===== config.mk =====
export PLATFORM = ihp-sg13g2
export DESIGN_NAME = sequence_display
export DESIGN_NICKNAME = d
export VERILOG_FILES = /design/src/rtl/sequence_display.sv
export SDC_FILE = /design/constraint.sdc
export NUM_CORES = 1
export LEC_CHECK = 0
export ABC_CLOCK_PERIOD_IN_PS = 3830
export BUFFER_PORTS_ARGS = -buffer_cell sg13g2_buf_2
export CAP_MARGIN = 20
export CORE_UTILIZATION = 60
export DETAILED_ROUTE_END_ITERATION = 12
export MAX_ROUTING_LAYER = Metal4
export PLACE_DENSITY_LB_ADDON = 0.12
export SYNTH_ARGS = -nofsm -noshare
export SYNTH_HDL_FRONTEND = slang
export SYNTH_SLANG_ARGS = --single-unit

===== constraint.sdc =====
create_clock -name clk -period 3.83 [get_ports clk]
set_input_delay 0.766 -clock clk [delete_from_list [all_inputs] [get_ports clk]]
set_output_delay 0.766 -clock clk [all_outputs]
set_load 0.02 [all_outputs]

===== src/rtl/sequence_display.sv =====
// Plays back a captured sequence of 2-bit colours on one-hot LEDs with fixed on/off
// durations, then holds complete_display until en drops.
module sequence_display #(
  parameter int unsigned ON_CYCLES  = 8,
  parameter int unsigned OFF_CYCLES = 4,
  parameter int unsigned CNT_W      = 16
) (
  input  logic        clk,
  input  logic        rst,
  input  logic        en,
  input  logic [31:0] target_sequence,
  input  logic [3:0]  sequence_len,
  output logic [3:0]  led,
  output logic [1:0]  colour_out,
  output logic        colour_valid,
  output logic        busy,
  output logic        complete_display
);

  localparam logic [CNT_W-1:0] OnLast  = CNT_W'(ON_CYCLES - 1);
  localparam logic [CNT_W-1:0] OffLast = CNT_W'(OFF_CYCLES - 1);

  typedef enum logic [1:0] {StIdle, StOn, StOff, StDone} state_e;

  state_e           state_q, state_d;
  logic [31:0]      shadow_q, shadow_d;
  logic [3:0]       len_q, len_d;
  logic [3:0]       index_q, index_d;
  logic [CNT_W-1:0] cnt_q, cnt_d;

  logic [3:0] led_d;
  logic [1:0] colour_d, colour_out_d;
  logic       colour_valid_d, busy_d, complete_d;

  // State register; outputs are registered from next-state so the first lamp
  // appears in the cycle right after the capturing edge.
  always_ff @(posedge clk) begin
    if (!rst) begin
      state_q          <= StIdle;
      shadow_q         <= '0;
      len_q            <= '0;
      index_q          <= '0;
      cnt_q            <= '0;
      led              <= '0;
      colour_out       <= '0;
      colour_valid     <= 1'b0;
      busy             <= 1'b0;
      complete_display <= 1'b0;
    end else begin
      state_q          <= state_d;
      shadow_q         <= shadow_d;
      len_q            <= len_d;
      index_q          <= index_d;
      cnt_q            <= cnt_d;
      led              <= led_d;
      colour_out       <= colour_out_d;
      colour_valid     <= colour_valid_d;
      busy             <= busy_d;
      complete_display <= complete_d;
    end
  end

  // Next-state logic
  always_comb begin
    state_d  = state_q;
    shadow_d = shadow_q;
    len_d    = len_q;
    index_d  = index_q;
    cnt_d    = cnt_q;
    unique case (state_q)
      StIdle: begin
        cnt_d = '0;
        if (en) begin
          shadow_d = target_sequence;
          len_d    = sequence_len;
          index_d  = '0;
          state_d  = (sequence_len == 4'd0) ? StDone : StOn;
        end
      end
      StOn: begin
        if (!en) begin
          state_d = StIdle;
          cnt_d   = '0;
        end else if (cnt_q == OnLast) begin
          state_d = StOff;
          cnt_d   = '0;
        end else begin
          cnt_d = cnt_q + CNT_W'(1);
        end
      end
      StOff: begin
        if (!en) begin
          state_d = StIdle;
          cnt_d   = '0;
        end else if (cnt_q == OffLast) begin
          cnt_d   = '0;
          index_d = index_q + 4'd1;
          state_d = (index_q + 4'd1 == len_q) ? StDone : StOn;
        end else begin
          cnt_d = cnt_q + CNT_W'(1);
        end
      end
      StDone: begin
        cnt_d = '0;
        if (!en) state_d = StIdle;
      end
      default: state_d = StIdle;
    endcase
  end

  // Output logic, decoded from the next state
  always_comb begin
    colour_d       = shadow_d[{index_d, 1'b0} +: 2];
    led_d          = '0;
    colour_out_d   = '0;
    colour_valid_d = 1'b0;
    busy_d         = 1'b0;
    complete_d     = 1'b0;
    unique case (state_d)
      StOn: begin
        led_d          = 4'b0001 << colour_d;
        colour_out_d   = colour_d;
        colour_valid_d = 1'b1;
        busy_d         = 1'b1;
      end
      StOff:   busy_d     = 1'b1;
      StDone:  complete_d = 1'b1;
      default: ;
    endcase
  end

endmodule


# [After elaboration in Yosys (flattened, before gate mapping)]
# Cells that the tools add are included.
[word_totals] n_memories=0 latch_bits=0 out_inout_bits=9 ram_bits=0 regBits=67 word_cells=52 rom_bits=0
[op_classes] shifts=2 multipliers=0 div=0 n_reduce_logical=6 bitwise_logic=0 mux=23 addsub=2 eq_ne=9 n_lt_le_gt_ge=0
[op_table] operator="16-bit 2-to-1 mux" count=4
[op_table] operator="32-bit 2-to-1 mux" count=2
[op_table] operator="16-bit one-hot mux with 3 select lines" count=1
[op_table] operator="32-bit by 6-bit indexed part select with 2-bit output" count=1
[op_table] operator="16-bit by 1-bit adder with 16-bit output (second input constant)" count=1
[op_table] operator="16-bit by 2-bit equality test with 1-bit output (second input constant)" count=1
[op_table] operator="16-bit by 3-bit equality test with 1-bit output (second input constant)" count=1
[op_table] operator="2-bit 2-to-1 mux" count=8
[op_table] operator="4-bit 2-to-1 mux" count=3
[op_table] operator="2-bit equality test (second input constant)" count=4
[op_table] operator="2-bit one-hot mux with 4 select lines" count=1
[op_table] operator="4-bit one-hot mux with 2 select lines" count=1
[op_table] operator="4-bit by 1-bit adder with 4-bit output (second input constant)" count=1
[op_table] operator="2-bit by 1-bit equality test with 1-bit output (second input constant)" count=2
[op_table] operator="4-bit equality test" count=1
[op_table] operator="4-bit logical NOT" count=1
[op_table] operator="2-bit AND reduction" count=2
[op_table] operator="2-bit OR reduction" count=2
[op_table] operator="1-bit by 2-bit << shifter with 4-bit output (first input constant)" count=1
[op_table] operator="1-bit 2-to-1 mux" count=3
[op_table] operator="2-bit logical NOT" count=1

# [Depth between registers and ports, before layout]
# Gate-level depths: netlist (run 1).
[depth] ltp_word=9 mapped_depth=12 ltp_nobuf=9

# [Worst setup path after synthesis (run 1)]
# OpenSTA, ideal clock, no wires.
[synth_timing] path_kind="input port to flip-flop" startpoint="input port en" endpoint="register led[2]" setup_ns=0.119 path_slack_ns=1.690 path_buffers=2 arrival_ns=2.021 stages=10 path_cell_list="nand2b_2 > buf_8 > or4_1 > buf_4 > nor4_2 > nor2_2 > mux2_1 > a221oi_1 > o21ai_1 > and3_1"
[synth_via] elab_chain_cells=4 elab_cells_between_ends=14 classes_between="1 x eq/ne; 2 x shift; 10 x mux; 1 x reduce/logical"
[synth_rtl] element="from (decl)" line="10" source="input logic en,"
[synth_rtl] element="4-bit 2-to-1 mux (tied with other cells)" line="92" source="if (!en) begin"
[synth_rtl] element="4-bit one-hot mux with 2 select lines (tied with other cells)" line="70" source="unique case (state_q)"
[synth_rtl] element="32-bit by 6-bit indexed part select with 2-bit output / 2-bit by 1-bit equality test with 1-bit output (equally long branches)" line="113, 119"
[synth_rtl] element="1-bit by 2-bit << shifter with 4-bit output / 2-bit AND reduction (equally long branches)"
[synth_rtl] element="to (signal assigned)" line="55" source="led <= led_d;"
[synth_rtl] element="to (decl)" line="13" source="output logic [3:0] led,"
# Parallel ways exist; a longest one is shown, timed or not.
# A chain may end at the register's enable or synchronous reset.

# [Worst setup path after layout (run 1)]
[layout_timing] startpoint="input port en" endpoint="register led[0]"
# Same word-level chain as after synthesis.

==> impl_results.md, run 1 <==
- Multi-input gate area: 3440 µm²
- Clock Skews: 0.00406 ns
- Largest net degree at the start of global routing: 17
- Final wirelength: 14100 µm
- Crit. Startpoint: en
- Peak supply drop: 2570 µV
- Setup crit start kind: input port
- Area contributors post-synth: dfrbpq_1 46%, nand2_1 8.8%, a21oi_1 7.6%
- Tapcell Cnt: 0
- Clock transition at the registers of the reported paths: roughly 0.03 ns
- Die height: ~140 µm
- Post-layout util: 72.9%
- RePlAce Congestion: approximately 0.68
- Vias in the first global route: around 3.6k
- CP max stage delay: 0.34 ns
- CTS buffer count: 17
- Die width: between 100 and 150 µm
- Pleak: 235 nW
- Max_slew headroom: around 83%
- Hold depth: 2
- Crit path max-delay family: compound AO/OA/AOI/OAI gates
- First-pass GRT wire length: roughly 23000 µm
- Final Hold Fails: 0
- TritonCTS Sinks: 67
- Setup violators final: 0
- CP max-delay cell: nor3_1
- Crit path buffers/inverters: 2
- Tightest Hold Check Type: flop to flop
- Status: finished with violations
- DR iter-0 viols: roughly 270
- Synth Instances: around 480
- Skew-Pair Late Insertion Delay: ~0.34 ns
- Max-cap violations: 0
- Share of cells above drive strength 1: between 10% and 20%
- Fill count: 550
- Final ANT Viol Nets: 0
- Initial core utilization: between 60% and 70%
- TritonCTS clock tree: built
- # H-tree levels: 4
- Routed WL per cell: 23.2 µm
- Period utilization: between 50% and 60%
- Vias per std cell: between 6 and 7
- Cts repair resizes: 0
- Reg-to-reg startpoint: cnt_q[10]$_SDFF_PN0_
- Initial antenna violation count: 0
- F_max: ~440 MHz
- DIE AREA: ~21000 µm²
- Warnings, synthesis: 1
- Synthesized area per cell: 15.0 µm²
- Sequential-to-total area share from yosys stat: 45.7%
- Hold_buf cts: 0
- Via Count: about 3.7k
- Worst r2r path cells: 9
- WP depth: 10
- Detailed-route DRC error count: 0
- Number of port buffers: 47
- Cell Rows: 28
- Count of cell types in the netlist: 37
- Commonest register cell after synthesis: dfrbpq_1
- Area Growth Syn to Fin: 17.1%
- Most area-hungry cell type in the Yosys netlist: dfrbpq_1
- Failing checks: max-fanout violations
- Grt total ovfl: 0
- Hold Crit Start: shadow_q[8]$_SDFF_PN0_
- Cell Area, Synth: ~7200 µm²
- RSZ-0062 raised after global routing: no
- Most frequent CP cell: nor3_1
- FF+latch count, synth: between 60 and 70
- Final nets: 639
- CTS max path bufs: 2
- Gr usage total: 13.1%
- Crit path max fanout: 8
- CTS Root Cell: buf_4
- Worst setup path class: input port to flop
- Synth top cells by count: 87 x nand2_1, 67 x dfrbpq_1, 60 x a21oi_1
- Detail Placement HPWL: roughly 11000 µm
- Core ar.: around 12000 µm²
- Setup TNS Final: 0 ns
- Pre-antenna DRT Iters: 5
- Post-CTS setup buffers: 0
- Final worst path period need: between 2 and 2.5 ns
- Max-slew violation count: 0
- CP arrival: between 2 and 2.5 ns
- Pins over their fanout limit: 1
- Crit path cell chain: buf_2 > nand2b_2 > buf_1 > nor3_1 > a21oi_1 > nor4_1 > a221oi_1 > a22oi_1 > o21ai_1 > nor3_1
- FF+latch area: roughly 3300 µm²
- Slew of the pin with the lowest slew margin: 0.418 ns
- Diode count: 0
- Synth top area share: 45.7%
- Data required time of the worst path: 4.03 ns
- CP Capture Type: flop
- IO Pins: 48
- Pwr/cell area: approximately 190 nW/µm²
- Most common cell in the netlist: nand2_1
-- where the power goes --
group | internal (mW) | switching (mW)
clock | 0.325 | 0.204
combinational | 0.0380 | 0.0577
sequential | 0.977 | 0.0113
-- final cells by class --
cell class / instances / share of cell area, %
clock buffer: 17 / 4.66
clock inverter: 13 / 0.842
inverter: 14 / 0.928
multi-input combinational: 355 / 41.0
sequential: 67 / 39.1
tie: 67 / 5.79
timing repair buffer: 78 / 7.75
-- worst paths after layout --
kind / end / slack, ns
setup / recovery: led[0]$_SDFF_PP0_ / 1.57
hold / removal: shadow_q[8]$_SDFF_PN0_ / 0.30
setup reg to reg: led[0]$_SDFF_PP0_ / 1.64
hold reg to reg: shadow_q[8]$_SDFF_PN0_ / 0.30
-- cell families after synthesis --
family,Yosys count,synth area share [%]
AOI/OAI and AO/OA,106,14.7
other,1,0.101
buffers and inverters,54,6.19
and+or+nand+nor,221,27.3
xor gates and xnor gates,20,4.04
DFF,67,45.7
muxes,8,2.02
-- flip-flops by register name, indices dropped and copies added (netlist names), 2 cells and up --
register,count
cnt_q,16
led,4
shadow_q,32
index_q,4
colour_out,2
len_q,4
state_q,2
-- cells in the final DEF (no fill, tap or decap), types with 2 or more instances in the layout --
cell type and instances:
nand2_1 87, or4_1 5, and2_1 6, a21o_1 2, xnor2_1 8, nor2_1 36, nand4_1 6, a22oi_1 4
buf_1 31, nor3_1 9, or3_1 4, mux2_1 8, and4_1 4, buf_8 16, nor4_2 2, tiehi 67
xor2_1 12, nand3_1 23, nor2b_1 8, a221oi_1 13, a21oi_1 60, and3_1 7, nand3b_1 4, buf_2 47
nand2b_1 5, dfrbpq_1 67, inv_1 26, o21ai_1 26, nor4_1 11
-- metrics by stage --
stage	worst slack (ns)	hold WS [ns]	power (mW)	instance area, µm²	cells
2_1_floorplan	1.69	0.277	1.06	7660	543
3_3_place_gp	1.35	0.292	1.09	7940	581
3_5_place_dp	1.28	0.292	1.09	7940	581
4_1_cts	1.61	0.302	1.62	8400	611
5_1_grt	1.43	0.323	1.66	8400	611
6_report	1.57	0.300	1.61	8400	611
-- per-layer routing --
metal	GRT usage (%)	wire length, µm	vias up
Metal5	-	0	-
Metal4	0.592	940	0
Metal3	13.6	5830	165
Metal2	24.8	7380	1662
Metal1	-	-	1895
-- worst register-to-register path, delay by kind of cell, from the launching register on --
family / cells / stage delay, ns
simple gates: 4 / 0.90
compound gates: 3 / 0.51
buf+inv: 1 / 0.24
mux: 1 / 0.21
flops: 1 / 0.20
(Power assumes the default switching activity.)
==> run 2, diff against run 1 <==
- ABC_AREA: default -> 1
- ABC_CLOCK_PERIOD_IN_PS: 3830 -> 1800
- CORE_UTILIZATION: 60 -> 52
- clock period: 3.83 -> 1.8 ns (I/O delays scaled with it)
==> impl_results.md, run 2 <==
- Status: finished with violations
- Failing checks: max-fanout violations
- Power Internal: 2.89 mW
- Setup crit start kind: flop
- Max_slew headroom: between 80% and 90%
- F_max: between 500 and 600 MHz
- CP max-delay cell: dfrbpq_2
- Net load switching power: 0.581 mW
- Area contributors post-synth: dfrbpq_1 53%, nor2_1 7.9%, nand3_1 7.7%
- # H-tree levels: 4
- Data required time of the worst path: approximately 2.0 ns
- Biggest regs: shadow_q: 32 flops, cnt_q: 16 flops
- Sequential power share: 60.8%
- Slew of the pin with the lowest slew margin: between 0.3 and 0.4 ns
- Cell Area, Synth: between 6000 and 7000 µm²
- CTS Root Cell: buf_4
- Final instance area: 7860 µm²
- Final wirelength: roughly 11000 µm
- Skew-Pair Late Insertion Delay: 0.33 ns
- Warnings, synthesis: 1
- TritonCTS clock tree: built
- Dpl cell area: ~7300 µm²
- Most area-hungry cell type in the Yosys netlist: dfrbpq_1
- Routed WL per cell: around 20 µm
- Detail Placement HPWL: around 8800 µm
- WP depth: 14
- TritonCTS Sinks: 67
- WHS Endpoint: len_q[1]$_SDFFE_PN0P_
- Area Growth Syn to Fin: 28.0%
- Reg-to-reg slack, setup: 0.11 ns
- Metal3 routed WL: 4850 µm
- Gr usage total: 10.9%
- Final ANT Viol Nets: 0
- DIE AREA: around 21000 µm²
- Synth Instances: 397
- Die height: between 100 and 150 µm
- Vias in the first global route: 3085
- Count of cell types in the netlist: 28
- Period utilization: between 90% and 100%
- CP Capture Type: flop
- CP arrival: between 1.5 and 2 ns
- Synthesized area per cell: 15.5 µm²
- Crit path buffers/inverters: 2
- Crit. Startpoint: cnt_q[3]$_SDFF_PN0_
- Top reg by flops: shadow_q
- Die width: 144 µm
- Reg-to-reg startpoint: cnt_q[3]$_SDFF_PN0_
- Initial core utilization: a little over half
- Clock transition at the registers of the reported paths: roughly 0.03 ns
- Sequential-to-total area share from yosys stat: 53.4%
- Clock Skews: ~0.0035 ns
- Cell Rows: 28
- Tightest Hold Check Type: input port to flop
- Crit path max-delay family: simple AND/OR/NAND/NOR gates
- Pre-antenna DRT Iters: 4
- RePlAce Congestion: about 0.63
- DR iter-0 viols: roughly 180
- Switching Share: between 10% and 20%
- Hold Crit Start: sequence_len[1]
- Most frequent CP cell: nand3_1
- CTS buffer count: 17
- Max-slew violation count: 0
- Post-layout util: 68.8%
- Crit path cell chain: inv_4 > nand3b_1 > nor2_2 > nand2_2 > nor2b_2 > nand3_1 > o21ai_1 > buf_4 > nand3_1 > nand3_1 > nand3_1 > nand2_1 > nand2_2 > nor2b_2
- RSZ-0062 raised after global routing: yes
- Hold_buf cts: 0
- IO Pins: 48
- Worst setup path class: flop to flop
- R2r endpoint: led[2]$_SDFF_PN0_
- Gate power share: 7.1%
- Worst r2r path cells: 14
- Detailed-route DRC error count: 0
- Metal4 WL: between 200 and 300 µm
- Crit path max fanout: 8
- Final Hold Fails: 0
- WL Metal2: slightly above 6000 µm
- Core ar.: 11400 µm²
- Peak supply drop: ~5600 µV
- CTS max path bufs: 2
- Via Count: 2937
- Share of cells above drive strength 1: 19.4%
- Synth top area share: a little over half
- Initial antenna violation count: 0
- Diode count: 0
- Pleak: between 200 and 300 nW
- Grt total ovfl: 0
- First-pass GRT wire length: 18000 µm
- Vias per std cell: 5.09
- Number of port buffers: 47
- Hold depth: 3
- Max-cap violations: 0
- Commonest register cell after synthesis: dfrbpq_1
- FF+latch count, synth: 67
- CP max stage delay: roughly 0.19 ns
- Largest net degree at the start of global routing: 17
- Pwr/cell area: about 440 nW/µm²
- Tapcell Cnt: 0
- Pins over their fanout limit: 1
- Clock share of power: 32.1%
- Final worst path period need: 1.69 ns
- Synth top cells by count: 67 x dfrbpq_1, 67 x nor2_1, 52 x nand3_1
- Final nets: between 600 and 700
- Setup violators final: 0
- Max FFs per register: 32
- Most frequent cells in the layout: 67 x nor2_1, 67 x tiehi, 63 x dfrbpq_1
run 2: worst max path at each step:
stage | to
after detailed placement | led[2]$_SDFF_PN0_
final | led[2]$_SDFF_PN0_
after floorplan | led[2]$_SDFF_PN0_
after CTS | led[2]$_SDFF_PN0_
after global placement | led[2]$_SDFF_PN0_
after global routing | led[2]$_SDFF_PN0_
run 2: cell families after synthesis:
kind of cell / count (synthesis) / synth area share, %
and+or+nand+nor: 232 / 32.6
DFF: 67 / 53.4
AOI/OAI and AO/OA: 46 / 6.85
buffers and inverters: 43 / 5.05
xor gates and xnor gates: 8 / 1.89
other: 1 / 0.118
run 2: layout make-up:
| cell class | count | area (µm²) |
|---|---|---|
| clock buffers | 17 | 392 |
| clock inverters | 13 | 70.8 |
| fillers | 594 | 3570 |
| inverters | 24 | 140 |
| multi-input cells | 286 | 2560 |
| flip-flops and latches | 67 | 3290 |
| tie cells | 67 | 486 |
| repair buffers | 103 | 927 |
run 2: layer usage:
metal / vias up / share of wire [%] / GRT usage (%)
Metal5: - / 0 / -
Metal3: 48 / 43 / 12.3
Metal1: 1631 / - / -
Metal4: 0 / 2.5 / 0
Metal2: 1258 / 54 / 20.0
run 2: power by group through the flow:
stage                     sequential (mW)  clock [mW]  combinational (mW)
after detailed placement             2.13           0               0.242
after CTS                            2.11        1.14               0.244
final                                2.11        1.12               0.246
after global routing                 2.12        1.22               0.279
after global placement               2.13           0               0.237
after floorplan                      2.13           0               0.148
run 2: worst reg2reg max path: cells and delay by family (launching register included):
| kind | cells | stage delay [ns] |
|---|---|---|
| buf+inv | 2 | 0.18 |
| simple gates | 11 | 1.06 |
| compound gates | 1 | 0.14 |
| flops | 1 | 0.19 |
run 2: what timing repair did:
action | CTS | global route
resized for setup | 0 | 10
endpoints found under the setup margin | 0 | 8
setup buffers | 0 | 11
run 2: per-stage QoR:
step | total power, mW | cells | setup TNS (ns) | hold slack, ns | setup slack [ns]
after detailed placement | 2.37 | 536 | 0 | 0.279 | 0.00274
after floorplan | 2.28 | 463 | 0 | 0.259 | 0.262
final | 3.48 | 577 | 0 | 0.221 | 0.105
after CTS | 3.50 | 566 | 0 | 0.211 | 0.0713
after global routing | 3.61 | 577 | -0.0410 | 0.213 | -0.0186
after global placement | 2.37 | 536 | 0 | 0.276 | 0.0202
==> run 3, diff against run 2 <==
- CORE_UTILIZATION: 52 -> 30
- PLACE_DENSITY: default -> 0.47
- PLACE_DENSITY_LB_ADDON: 0.12 -> default
==> impl_results.md, run 3 (synthesized netlist as in run 2, its figures left out) <==
- Status: finished with violations
- Failing checks: max-fanout violations
- Routed WL per cell: 19.9 µm
- Slew of the pin with the lowest slew margin: about 0.24 ns
- Hold depth: 3
- Final nets: between 600 and 700
- Total power: 4.27 mW
- Crit path cell chain: nor2_1 > nand2_1 > nor2_2 > nand2_2 > nor2b_2 > nand3b_1 > buf_4 > buf_1 > nand3_1 > nand3_1 > nand3_1 > nand2_1 > nand2_1 > nand2_1 > nor2b_2
- Worst setup path class: flop to flop
- Core ar.: between 15000 and 20000 µm²
- Reg-to-reg startpoint: cnt_q[7]$_SDFF_PN0_
- CP max stage delay: 0.19 ns
- Reg-to-reg slack, setup: about 0.16 ns
- Clock transition at the registers of the reported paths: 0.03 ns
- R2r endpoint: led[2]$_SDFF_PN0_
- Most frequent cells in the layout: 67 x tiehi, 66 x nor2_1, 65 x dfrbpq_1
- Final ANT Viol Nets: 0
- Detail Placement HPWL: about 9000 µm
- Die height: ~180 µm
- Pwr/cell area: between 500 and 600 nW/µm²
- Diode count: 0
- Vias per std cell: around 5
- Post-Layout Cell Count: slightly below 600
- Skew-Pair Late Insertion Delay: roughly 0.30 ns
- Setup violators final: 0
- Setup crit start kind: flop
- WHS Endpoint: len_q[1]$_SDFFE_PN0P_
- Biggest regs: shadow_q: 32 flops, cnt_q: 16 flops
- Max-cap violations: 0
- Via Count: 2846
- Placed insts: 541
- Grt total ovfl: 0
- Setup WS post-layout: between 0.15 and 0.2 ns
- Share of cells above drive strength 1: between 10% and 20%
- Period utilization: roughly 91%
- Top reg by flops: shadow_q
- CTS buffer count: 17
- Crit path max fanout: 7
- RePlAce Congestion: 0.601
- Most common cell after layout, fill and taps aside: tiehi
- Multi-input gate area: roughly 2500 µm²
- Initial antenna violation count: 0
- Pins over their fanout limit: 1
- Tapcell Cnt: 0
- Largest net degree at the start of global routing: 17
- Fill count: ~1.3k
- CP Capture Type: flop
- CTS Root Cell: buf_8
- DR iter-0 viols: ~110
- Max-slew violation count: 0
- Cell Rows: 37
- Area Growth Syn to Fin: 33.6%
- Data required time of the worst path: between 1.5 and 2 ns
- FF+latch area: 3290 µm²
- Hold Crit Start: sequence_len[1]
- Post-layout util: slightly above 40%
- # H-tree levels: 4
- CP max-delay cell: dfrbpq_1
- TritonCTS Sinks: between 60 and 70
- DIE AREA: 31700 µm²
- Final wirelength: 11500 µm
- Max_slew headroom: about nine tenths
- Setup TNS Final: 0 ns
- Pleak: around 770 nW
- CP arrival: 1.83 ns
- Final Hold Fails: 0
- Max FFs per register: 32
- CTS max path bufs: 2
- Number of port buffers: 47
- Final worst path period need: ~1.6 ns
- Peak supply drop: 6460 µV
- Vias in the first global route: about 3.1k
- Pre-CTS worst setup slack: -0.102 ns
- TritonCTS clock tree: built
- First-pass GRT wire length: approximately 18000 µm
- IO Pins: 48
- Most frequent CP cell: nand2_1
- RSZ-0062 raised after global routing: yes
- Die width: 178 µm
- Clock Skews: ~0.011 ns
- F_max: between 600 and 700 MHz
- Gr usage total: 7.11%
- Hold_buf cts: 0
- Worst r2r path cells: 15
- Detailed-route DRC error count: 0
- Tightest Hold Check Type: input port to flop
- Pre-antenna DRT Iters: 4
- Initial core utilization: between 30% and 40%
[run 3: changes by cell type in the layout (fill, tap and decap cells not counted)]
cell      previous run  this run
dfrbpq_1            63        65
buf_1               41        44
buf_16               0        16
nand2_2             13        10
inv_1               34        33
inv_4                1         0
inv_2                2         4
buf_4                8         4
buf_8               18         3
nor2_2               2         3
dfrbpq_2             4         2
nand2_1             28        31
buf_2               53        55
nor2_1              67        66
[run 3: what timing repair did]
action	4_1_cts	5_1_grt
resized for setup	0	7
endpoints found under the setup margin	0	6
setup buffers	0	8
[run 3: per-stage QoR]
| stage | cell area [µm²] | hold WS (ns) |
|---|---|---|
| 6_report | 8200 | 0.248 |
| 5_1_grt | 8200 | 0.226 |
| 4_1_cts | 8130 | 0.229 |
| 3_5_place_dp | 7310 | 0.276 |
| 3_3_place_gp | 7310 | 0.279 |
| 2_1_floorplan | 6620 | 0.259 |
[run 3: worst max-delay path: cells and delay by family, from the launching register on]
family	cells	cell delay (ns)
flip-flops	1	0.19
buffers and inverters	2	0.24
AND/OR/NAND/NOR	13	1.11
[run 3: report_power, final]
group	switching, mW	internal [mW]
clock network	0.548	1.35
logic	0.143	0.112
registers	0.0141	2.10
[run 3: how the worst max path moves through the flow]
stage,startpoint,to,slack [ns],cells past startpoint
after floorplan,en,led[2]$_SDFF_PN0_,0.26,14
after global placement,en,led[0]$_SDFF_PP0_,-0.11,14
after detailed placement,en,led[0]$_SDFF_PP0_,-0.10,14
after CTS,cnt_q[7]$_SDFF_PN0_,led[2]$_SDFF_PN0_,0.11,15
after global routing,cnt_q[14]$_SDFF_PN0_,led[2]$_SDFF_PN0_,-0.02,15
final,cnt_q[7]$_SDFF_PN0_,led[2]$_SDFF_PN0_,0.16,15
[run 3: layout make-up]
class	instances	share of cell area (%)
flip-flops and latches	67	40.1
multi-input cells	286	31.1
repair buffers	105	11.3
clock buffers	17	9.14
tie cells	67	5.93
inverters	24	1.68
clock inverters	13	0.863
[run 3: metal layers]
metal	up-vias	wire length, µm	track usage [%]
Metal5	-	0	-
Metal4	0	93	0
Metal3	10	5500	8.98
Metal2	1204	5940	11.8
Metal1	1632	-	-
